`config.mk`:
```
export PLATFORM = asap7
export DESIGN_NAME = root_unit
export DESIGN_NICKNAME = d
export VERILOG_FILES = /design/src/rtl/root_unit.sv
export SDC_FILE = /design/constraint.sdc
export NUM_CORES = 1
export LEC_CHECK = 0
export ABC_AREA = 0
export CAP_MARGIN = 40
export CORE_MARGIN = 1
export CORE_UTILIZATION = 55
export CORNER = TC
export CTS_CLUSTER_DIAMETER = 10
export DETAILED_ROUTE_END_ITERATION = 8
export DONT_BUFFER_PORTS = 1
export PLACE_DENSITY = 0.87
export RECOVER_POWER = 100
export SLEW_MARGIN = 5
export SYNTH_ARGS = -nofsm -noshare
export SYNTH_HDL_FRONTEND = slang
export SYNTH_SLANG_ARGS = --single-unit
```
`constraint.sdc`:
```
# times in ps, capacitances in fF
create_clock -name clk -period 490 [get_ports clk]
set_clock_uncertainty 20 [all_clocks]
set_input_delay 49 -clock clk [delete_from_list [all_inputs] [get_ports clk]]
set_output_delay 49 -clock clk [all_outputs]
set_load 1 [all_outputs]
```
`src/rtl/root_unit.sv`:
```
// root_unit: integer cube root (mode 0) or square root (mode 1) of a W-bit
// operand, digit-by-digit restoring method, with exact remainder. All adds
// for the trial term go through an external combinational adder.
module root_unit #(
    parameter int W = 16,
    localparam int C_D = (W + 2) / 3,
    localparam int S_D = (W + 1) / 2,
    localparam int AW  = W + 2
) (
    input  logic           clk,
    input  logic           rst,
    input  logic           start,
    input  logic           mode,
    input  logic [W-1:0]   x_i,
    output logic [S_D-1:0] result,
    output logic [W-1:0]   rem_o,
    output logic           busy,
    output logic           done,
    output logic [AW-1:0]  sum_in_a,
    output logic [AW-1:0]  sum_in_b,
    input  logic [AW-1:0]  sum_out
);

    localparam int CW = $clog2(S_D);
    // wide enough to hold the trial term shifted by the largest digit weight
    localparam int BW = AW + 3 * C_D;
    localparam logic [CW-1:0] C_LAST = CW'(C_D - 1);
    localparam logic [CW-1:0] S_LAST = CW'(S_D - 1);

    typedef enum logic [3:0] {
        IDLE, SHIFT, INC1, MUL, TRIPLE, DBL, INC2, CMP, FIN
    } state_t;

    state_t          state;
    logic            m;
    logic [S_D-1:0]  y;
    logic [W-1:0]    r;
    logic [AW-1:0]   t, p;
    logic [CW-1:0]   i, j;
    logic [CW+1:0]   sh;
    logic [BW-1:0]   b;
    logic            fit;
    logic [AW-1:0]   ye;

    assign ye = {{(AW - S_D){1'b0}}, y};

    // trial subtrahend t<<s at full precision and the restoring compare
    always_comb begin
        sh  = m ? {1'b0, i, 1'b0} : ({2'b00, i} + {1'b0, i, 1'b0});
        b   = {{(BW - AW){1'b0}}, t} << sh;
        fit = {{(BW - W){1'b0}}, r} >= b;
    end

    // adder operand select; both operands rest at zero when unused
    always_comb begin
        sum_in_a = '0;
        sum_in_b = '0;
        case (state)
            INC1:   begin sum_in_a = ye; sum_in_b = AW'(1); end
            MUL:    begin sum_in_a = t;  sum_in_b = y[j] ? (p << j) : '0; end
            TRIPLE: begin sum_in_a = t;  sum_in_b = t << 1; end
            DBL:    begin sum_in_a = ye; sum_in_b = ye; end
            INC2:   begin sum_in_a = t;  sum_in_b = AW'(1); end
            default: ;
        endcase
    end

    // control FSM with registered outputs; one digit of the root per pass
    always_ff @(posedge clk or negedge rst) begin
        if (!rst) begin
            state  <= IDLE;
            m      <= 1'b0;
            y      <= '0;
            r      <= '0;
            t      <= '0;
            p      <= '0;
            i      <= '0;
            j      <= '0;
            result <= '0;
            rem_o  <= '0;
            busy   <= 1'b0;
            done   <= 1'b0;
        end else begin
            done <= 1'b0;
            case (state)
                IDLE: if (start) begin
                    r     <= x_i;
                    m     <= mode;
                    y     <= '0;
                    i     <= mode ? S_LAST : C_LAST;
                    busy  <= 1'b1;
                    state <= SHIFT;
                end
                SHIFT: begin
                    y     <= y << 1;
                    state <= m ? DBL : INC1;
                end
                // p = y+1, then t accumulates y*p one partial product per cycle
                INC1: begin
                    p     <= sum_out;
                    t     <= '0;
                    j     <= '0;
                    state <= MUL;
                end
                MUL: begin
                    t <= sum_out;
                    if (j == C_LAST) state <= TRIPLE;
                    else             j     <= j + CW'(1);
                end
                TRIPLE: begin
                    t     <= sum_out;
                    state <= INC2;
                end
                DBL: begin
                    t     <= sum_out;
                    state <= INC2;
                end
                INC2: begin
                    t     <= sum_out;
                    state <= CMP;
                end
                CMP: begin
                    if (fit) begin
                        r <= r - b[W-1:0];
                        y <= y + S_D'(1);
                    end
                    if (i == '0) state <= FIN;
                    else begin
                        i     <= i - CW'(1);
                        state <= SHIFT;
                    end
                end
                FIN: begin
                    result <= y;
                    rem_o  <= r;
                    done   <= 1'b1;
                    busy   <= 1'b0;
                    state  <= IDLE;
                end
                default: state <= IDLE;
            endcase
        end
    end

endmodule

```
==> results of run 1 <==
final timing paths:
kind | end | slack, ps | depth (start not counted)
worst max-delay path | r[15] | -53 | 16
worst min-delay path | r[7] | 2 | 4
worst max register to register | r[15] | -53 | 16
worst min register to register | r[11] | 53 | 1
max in group asynchronous | r[3] | 254 | 4
min in group asynchronous | t[14] | 47 | 3
final cells by class:
class	instances	area [µm²]	share of cell area (%)
timing repair buffer	259	22.5	14.5
tap	112	3.27	2.10
clock inverter	3	0.262	0.169
tie	97	4.24	2.73
timing repair inverter	1	0.0875	0.0563
inverter	102	4.67	3.00
sequential	97	36.8	23.6
multi-input combinational	770	82.2	52.8
clock buffer	13	1.55	0.994
repair_timing:
action | CTS | global route
cloned | 3 | 4
hold endpoints to repair | 153 | 1
pin swaps | 12 | 25
setup endpoints to repair | 24 | 30
setup buffers | 7 | 13
hold buffers | 93 | 1
synth_stat cells (all sizes together), types with 6 or more instances:
master | instances | area (µm²)
MAJ | 7 | 0.919
INV | 102 | 4.61
NAND3 | 7 | 1.12
OAI21 | 7 | 0.816
NAND2 | 86 | 7.81
AO211 | 6 | 1.40
AO222 | 8 | 1.40
OAI22 | 15 | 2.19
AND2 | 55 | 4.99
DFFASRHQN | 97 | 36.8
OA21 | 83 | 8.47
AO221 | 16 | 2.35
AND4 | 23 | 2.35
AO32 | 14 | 1.63
OR3 | 28 | 2.45
AO21 | 141 | 12.3
AND3 | 79 | 6.93
AOI21 | 19 | 2.22
AO22 | 8 | 1.05
OR2 | 26 | 2.27
OA211 | 43 | 5.02
NOR2 | 20 | 1.81
AOI211 | 7 | 1.22
AND5 | 7 | 0.816
BUF | 83 | 7.22
OR4 | 16 | 1.63
XNOR2 | 20 | 3.24
per-layer routing:
| metal | routed length, µm | up-vias |
|---|---|---|
| M7 | 0 | - |
| M2 | 1040 | 6209 |
| M3 | 1660 | 1064 |
| M5 | 69 | 8 |
| M4 | 482 | 97 |
| M1 | - | 4238 |
| M6 | 1 | 2 |
worst reg2reg max path, stage delays in order (launching register included):
cell         delay [ps]
DFFASRHQNx1          72
BUFx6f               31
BUFx6f               22
AO21x2               31
NAND2x1              24
BUFx6f               28
BUFx6f               23
NAND2x1              18
NAND3x1              28
XNOR2x2              41
AO211x2              26
AO211x2              27
AO211x2              34
NAND2x2              25
NAND2x2              24
BUFx6f               30
OAI22x1              16
sequential cells by signal, indices dropped and copies added (netlist names):
signal / count
p: 18
rem_o: 16
done: 1
m: 1
busy: 1
result: 8
i: 3
r: 16
state: 4
t: 18
y: 8
j: 3
stage by stage:
step / utilization (%) / hold WS, ps / instance area [µm²]
floorplan: - / 7.84 / 134
finish: 67.3 / 2.47 / 155
global placement: 62.2 / 9.34 / 144
CTS: 66.6 / 0.481 / 154
detailed placement: 62.2 / 9.48 / 144
global route: 67.3 / 0.175 / 155
cells by family (layout without fill, tap and decap cells):
logic type / Yosys count / in the layout
compound gates: 385 / 386
xor+xnor: 25 / 25
fa+ha+maj: 8 / 8
buf+inv: 185 / 378
flops: 97 / 97
other cells: 1 / 97
simple gates: 348 / 351
==> impl_metrics.csv, run 1 <==
group,metric,value,unit
clock_tree,cts_tree,"done",
yosys,syn-cell-area,130,µm²
timing,finalHoldViolCount,0,
timing,min_period_over_period,111,%
timing,fin_tns_setup,-1190,ps
placement,placed_cells_incl_taps,1317,
placement,place_congestion,0.604,
worst_setup_path,worstPathRequired,516,ps
cells_and_area,fillers,995,
worst_hold_path,hp-class,"input pin to register",
yosys,ys_seq_elements,97,
cells_and_area,nets,1376,
timing,tightest_slew,290,ps
cells_and_area,layout_common_cells,"137 x BUFx3, 133 x AO21x1, 102 x BUFx2",
die,fp.dieH,17.4,µm
worst_setup_path,startpoint,"m",
timing,setup_viol,35,
yosys,yosysSeqAreaShare,28.4,%
die,io_pins,100,
timing,drv_slew,0,
yosys,postSynthAreaPerCell,0.124,µm²
placement,dp_slack,-46.1,ps
yosys,async_flop_share,100,%
worst_setup_path,cp_top_family,"compound AO/OA/AOI/OAI gates",
clock_tree,root_buffer,"BUFx4",
die,die_w,17.4,µm
worst_setup_path,crit_fanout,15,
timing,slew_headroom,9.24,%
worst_setup_path,path_cells,"BUFx6f -> BUFx6f -> AO21x2 -> NAND2x1 -> BUFx6f -> BUFx6f -> NAND2x1 -> NAND3x1 -> XNOR2x2 -> AO211x2 -> AO211x2 -> AO211x2 -> NAND2x2 -> NAND2x2 -> BUFx6f -> OAI22x1",
flow_run,maxCapViolCount,0,
route,num_vias,11600,
die,core,231,µm²
cells_and_area,antenna_cells,0,
yosys,synth_comb_area_leader,"compound AO/OA/AOI/OAI gates",
yosys,synth.distinct_cells,51,
placement,port_buffers,0,
cells_and_area,drive_gt1_share,42.5,%
worst_setup_path,worst_path_max_delay_cell,"DFFASRHQNx1",
worst_hold_path,hold_start,"x_i[7]",
worst_setup_path,path_class,"register to register",
yosys,synthAdderAreaFrac,0.866,%
yosys,yosysWarnings,1,
yosys,synth_compound_area_share,33.6,%
route,firstDrtPassIters,4,
global_route,grtUsagem4,3.93,%
yosys,synthXorXnorAreaFrac,3.12,%
status,status,"complete, but fails checks",
global_route,grt_max_degree,57,
cells_and_area,final_common_cell,"BUFx3",
die,rows,56,
global_route,grt_pass1_vias,9979,
die,die_area,301,µm²
route,wirelength,3240,µm
timing,rsz0062_at_grt,"yes",
route,drc,0,
clock_tree,cts_buffers,9,
global_route,grt_busiest_layer,"M2",
route,routed_via_density,7.99,
timing,post-route-worst-setup-slack,-52.6,ps
route,ant_nets,0,
worst_setup_path,cpPeakStageDelay,72,ps
worst_setup_path,arrival,569,ps
placement,dp_hpwl,2380,µm
clock_tree,insertion_delay,68,ps
timing,fin_crit,543,ps
route,wl_per_cell,2.23,µm
route,drt_iter0_drc,342,
worst_setup_path,cp-start-kind,"register",
global_route,use_m2,28.1,%
cells_and_area,syn2layout_area_growth,20.0,%
yosys,syn_inst,1049,
yosys,yosys_most_used_dff,"DFFASRHQNx1",
global_route,grt_util_all_layers,12.4,%
global_route,grtUsagem3,26.2,%
worst_setup_path,r2r-start,"m",
cells_and_area,fin_cells,1454,
yosys,yosys.area_share.simple,24.9,%
global_route,gr-total-overflow,0,
clock_tree,htreeDepth,3,
worst_setup_path,crit_top_cell,"BUFx6f",
clock_tree,clock_path_buffers,2,
status,violations,"negative setup slack",
global_route,grt_pass1_wl,4940,µm
timing,max_freq,1.84,GHz
worst_setup_path,crit_buf_inv,5,
clock_tree,clk_pin_slew,28,ps
clock_tree,cts.sinks,97,
die,initial_core_util,56.1,%
worst_setup_path,endpoint_kind,"register",
Power of run 1 is not shown: default switching activity piles up to over one toggle a cycle in this logic, so the estimate is an artifact.
==> run 2, diff against run 1 <==
PLACE_DENSITY = 0.84   (was 0.87)
clock period = 670 ps   (was 490 ps; I/O delays follow)
==> run 2 against run 1 <==
Net effect: the flow finishes with violations (max-slew violations); count of clock-buffer cells in the layout stayed put; cell count decreased by 13%; utilization shrank 7.6 points; hold slack better by 4.8 ps; sequential share of layout area grew 3.0 points; setup slack better by 84 ps; critical path type unchanged.
==> impl_metrics.csv, run 2 (synthesis gave the netlist of run 1 again) <==
group,metric,value,unit
die,fp.dieH,17.4,µm
placement,place_congestion,0.604,
route,num_vias,10600,
die,io_pins,100,
route,routed_via_density,8.35,
cells_and_area,nets,1188,
cells_and_area,fillers,1152,
timing,rsz0062_at_grt,"no",
global_route,grt_util_all_layers,11.6,%
flow_run,maxCapViolCount,0,
cells_and_area,syn2layout_area_growth,6.42,%
cells_and_area,regArea,36.8,µm²
cells_and_area,drive_gt1_share,31.9,%
timing,fin_crit,639,ps
worst_setup_path,arrival,671,ps
route,wl_per_cell,2.33,µm
route,wirelength,2960,µm
timing,tightest_slew,523,ps
cells_and_area,layout_common_cells,"140 x AO21x1, 99 x INVx1, 97 x DFFASRHQNx1, 97 x TIEHIx1, 83 x OA21x2",
clock_tree,htreeDepth,3,
cells_and_area,multi_input_area,81.0,µm²
timing,post-route-worst-setup-slack,31.0,ps
placement,dp_hpwl,2250,µm
route,drc,0,
clock_tree,cts_buffers,9,
global_route,gr-total-overflow,0,
clock_tree,root_buffer,"BUFx4",
clock_tree,clock_path_buffers,2,
cells_and_area,final_common_cell,"AO21x1",
clock_tree,cts.sinks,97,
worst_setup_path,ff2ff_path_depth,12,
worst_setup_path,reg2reg_to,"r[14]",
worst_setup_path,worstPathRequired,702,ps
worst_setup_path,startpoint,"m",
timing,fin_tns_setup,0,ps
worst_hold_path,hp-class,"input pin to register",
status,violations,"max-slew violations",
worst_setup_path,endpoint,"r[14]",
global_route,grt_pass1_wl,4600,µm
timing,min_period_over_period,95.4,%
clock_tree,cts_tree,"done",
clock_tree,insertion_delay,69,ps
cells_and_area,reg_top3,"p: 18 flops, t: 18 flops",
worst_setup_path,endpoint_kind,"register",
route,drt_iter0_drc,230,
worst_setup_path,cp-start-kind,"register",
route,firstDrtPassIters,4,
global_route,grt_max_degree,98,
worst_setup_path,r2r-start,"m",
timing,finalHoldViolCount,0,
die,initial_core_util,56.1,%
status,status,"complete, but fails checks",
timing,max_freq,1.56,GHz
cells_and_area,antenna_cells,0,
worst_setup_path,r2r_setup_slack,31,ps
route,ant_nets,0,
clock_tree,clk_pin_slew,30,ps
worst_setup_path,crit_fanout,26,
die,die_area,301,µm²
placement,port_buffers,0,
die,core,231,µm²
worst_setup_path,path_class,"register to register",
die,rows,56,
timing,setup_viol,0,
global_route,grt_pass1_vias,9118,
timing,drv_slew,148,
placement,dp_slack,31.2,ps
die,die_w,17.4,µm
timing,slew_headroom,-63.4,%
-- run 2: metrics by stage --
stage | std cells | util (%) | instance area [µm²] | hold slack (ps)
after global routing | 1266 | 59.7 | 138 | 3.82
after global placement | 1188 | 56.8 | 131 | 27.4
after floorplan | 1145 | - | 134 | 25.8
final | 1266 | 59.7 | 138 | 7.29
after CTS | 1260 | 59.5 | 138 | 0.191
after detailed placement | 1188 | 56.8 | 131 | 27.7
-- run 2: routing by layer --
layer  routed length [µm]  up-vias  global-route usage, %
M1                      -     3858                      -
M2                   1000     5767                   26.7
M3                   1480      885                   24.2
M4                    423       53                   3.92
M5                     40        3                   1.52
M6                      7        0                      0
M7                      0        -                      0
-- run 2: repair_timing --
item | 4_1_cts | 5_1_grt
endpoints found under the hold margin | 145 | 10
setup buffers | 0 | 2
hold buffers | 56 | 2
endpoints found under the setup margin | 0 | 1
-- run 2: how the worst min path moves through the flow --
stage / from / end / slack (ps) / depth (start not counted)
finish: sum_out[14] / t[14] / 7 / 3
global route: sum_out[14] / t[14] / 4 / 3
CTS: x_i[14] / r[14] / 0.2 / 2
detailed placement: rst / rem_o[14] / 28 / 0
global placement: rst / rem_o[14] / 27 / 0
floorplan: rst / busy / 26 / 0
-- run 2: cell type report --
cell class	count	share of cell area, %
Multi-Input combinational cell	766	58.7
Inverter	102	3.34
Tap cell	112	2.37
Clock inverter	3	0.391
Sequential cell	97	26.7
Tie cell	97	3.08
Clock buffer	13	1.22
Timing Repair Buffer	76	4.25
-- run 2: critical path: stages, from the launching register on --
cell	delay (ps)
DFFASRHQNx1	105
INVx5	39
OA21x2	49
OR4x1	60
AO221x1	38
OA211x2	47
XNOR2x1	32
NAND2x1	20
AO211x2	29
AO211x2	33
NAND2x2	27
NAND2x2	58
OA31x2	49
Power of run 2 is left out for the same reason.
==> run 3, diff against run 2 <==
CORE_UTILIZATION = 52   (was 55)
PLACE_DENSITY = 0.81   (was 0.84)
==> run 3 against run 2 <==
Net effect: via count is 1.5% lower; critical path depth is 1 higher; critical endpoint unchanged; the run still ends with max-slew violations unresolved; sequential cell count unchanged; hold slack got worse by 2.1 ps; largest cell class unchanged.
==> impl_metrics.csv, run 3 (synthesis gave the netlist of run 1 again) <==
group,metric,value,unit
global_route,gr-total-overflow,0,
worst_setup_path,cp-start-kind,"register",
clock_tree,cts_buffers,9,
route,routed_via_density,8.18,
timing,min_period_over_period,96.3,%
worst_setup_path,worst_path_max_delay_cell,"DFFASRHQNx1",
timing,setup_viol,0,
flow_run,maxCapViolCount,0,
route,num_vias,10400,
clock_tree,postCtsSetupBuffers,0,
global_route,grt_util_all_layers,10.9,%
timing,tightest_slew,414,ps
global_route,use_m2,25.2,%
status,status,"complete, but fails checks",
clock_tree,root_buffer,"BUFx4",
clock_tree,cts.sinks,97,
worst_setup_path,arrival,678,ps
placement,port_buffers,0,
die,die_area,316,µm²
die,io_pins,100,
route,dr_wl_m3,1500,µm
placement,dp_hpwl,2240,µm
global_route,grt_pass1_vias,9170,
global_route,grt_busiest_layer,"M2",
route,drt_iter0_drc,306,
worst_setup_path,endpoint_kind,"register",
timing,fin_crit,645,ps
cells_and_area,drive_gt1_share,32.0,%
cells_and_area,fin_cells,1272,
cells_and_area,layout_common_cells,"140 x AO21x1, 99 x INVx1, 97 x DFFASRHQNx1, 97 x TIEHIx1, 83 x OA21x2",
route,wl_per_cell,2.32,µm
worst_setup_path,path_cells,"BUFx3 -> NAND2x1 -> AO21x2 -> NAND2x1 -> OA211x2 -> OR3x1 -> AO21x1 -> INVx1 -> OA222x2 -> OA31x2 -> NAND2x2 -> NAND2x2 -> OA31x2",
cells_and_area,syn2layout_area_growth,6.52,%
clock_tree,clk_pin_slew,31,ps
route,drc,0,
worst_hold_path,hp-class,"input pin to register",
timing,finalHoldViolCount,0,
die,rows,58,
clock_tree,htreeDepth,3,
timing,rsz0062_at_grt,"no",
worst_setup_path,cpPeakStageDelay,95,ps
die,die_w,17.8,µm
timing,drv_slew,124,
die,fp.dieH,17.8,µm
global_route,grt_max_degree,98,
worst_setup_path,crit_fanout,19,
worst_setup_path,worstPathRequired,703,ps
cells_and_area,final_common_cell,"AO21x1",
global_route,grtUsagem3,22.8,%
clock_tree,cts_tree,"done",
route,route.m4.wl,414,µm
global_route,grtUsagem4,3.90,%
timing,max_freq,1.55,GHz
timing,timing.hold.ws,5.15,ps
clock_tree,clock_path_buffers,2,
cells_and_area,nets,1190,
cells_and_area,reg_top3,"p: 18 flops, t: 18 flops",
die,initial_core_util,52.7,%
die,core,246,µm²
route,wirelength,2960,µm
clock_tree,insertion_delay,71,ps
cells_and_area,antenna_cells,0,
worst_setup_path,path_class,"register to register",
route,ant_nets,0,
route,wl_m2,1000,µm
global_route,grt_pass1_wl,4620,µm
placement,place_congestion,0.583,
timing,fin_tns_setup,0,ps
placement,placed_cells_incl_taps,1195,
timing,slew_headroom,-29.3,%
status,violations,"max-slew violations",
route,firstDrtPassIters,4,
## run 3: cell type report
| cell class | instances | area, µm² |
|---|---|---|
| flip-flops and latches | 97 | 36.8 |
| well taps | 116 | 3.38 |
| fillers | 1275 | 108 |
| tie cells | 97 | 4.24 |
| multi-input cells | 766 | 81.0 |
| inverters | 102 | 4.61 |
| clock inverters | 6 | 1.02 |
| repair buffers | 78 | 5.98 |
| clock buffers | 10 | 1.09 |
## run 3: worst paths after layout
check / startpoint / depth (start not counted) / to / slack [ps]
setup / recovery: i[1] / 13 / r[14] / 25
hold / removal: sum_out[12] / 3 / t[12] / 5
setup reg to reg: i[1] / 13 / r[14] / 25
min in group asynchronous: rst / 3 / rem_o[13] / 16
hold reg to reg: r[0] / 1 / r[0] / 48
max in group asynchronous: rst / 4 / t[16] / 394
## run 3: repair_timing
| action | 4_1_cts | 5_1_grt |
|---|---|---|
| endpoints found under the setup margin | 0 | 0 |
| hold buffers | 57 | 1 |
| endpoints found under the hold margin | 146 | 24 |
## run 3: through the flow
| stage | area [µm²] | worst slack [ps] | util (%) |
|---|---|---|---|
| finish | 138 | 25.1 | 56.1 |
| global route | 138 | 7.98 | 56.1 |
| CTS | 138 | 34.1 | 56.0 |
| detailed placement | 132 | 38.6 | 53.5 |
| global placement | 132 | 47.4 | 53.5 |
| floorplan | 134 | 150 | - |
## run 3: critical path, delay by kind of cell (launching register included)
| family | cells | cell delay, ps |
|---|---|---|
| buf+inv | 2 | 63 |
| simple gates | 5 | 183 |
| compound gates | 6 | 254 |
| flops | 1 | 95 |
## run 3: per-layer routing
metal  part of all wire, %  up-vias
M6                       0        0
M4                      14       58
M3                      51      850
M7                       0        -
M5                     1.4        2
M1                       -     3862
M2                      34     5631
Power of run 3 is left out for the same reason.
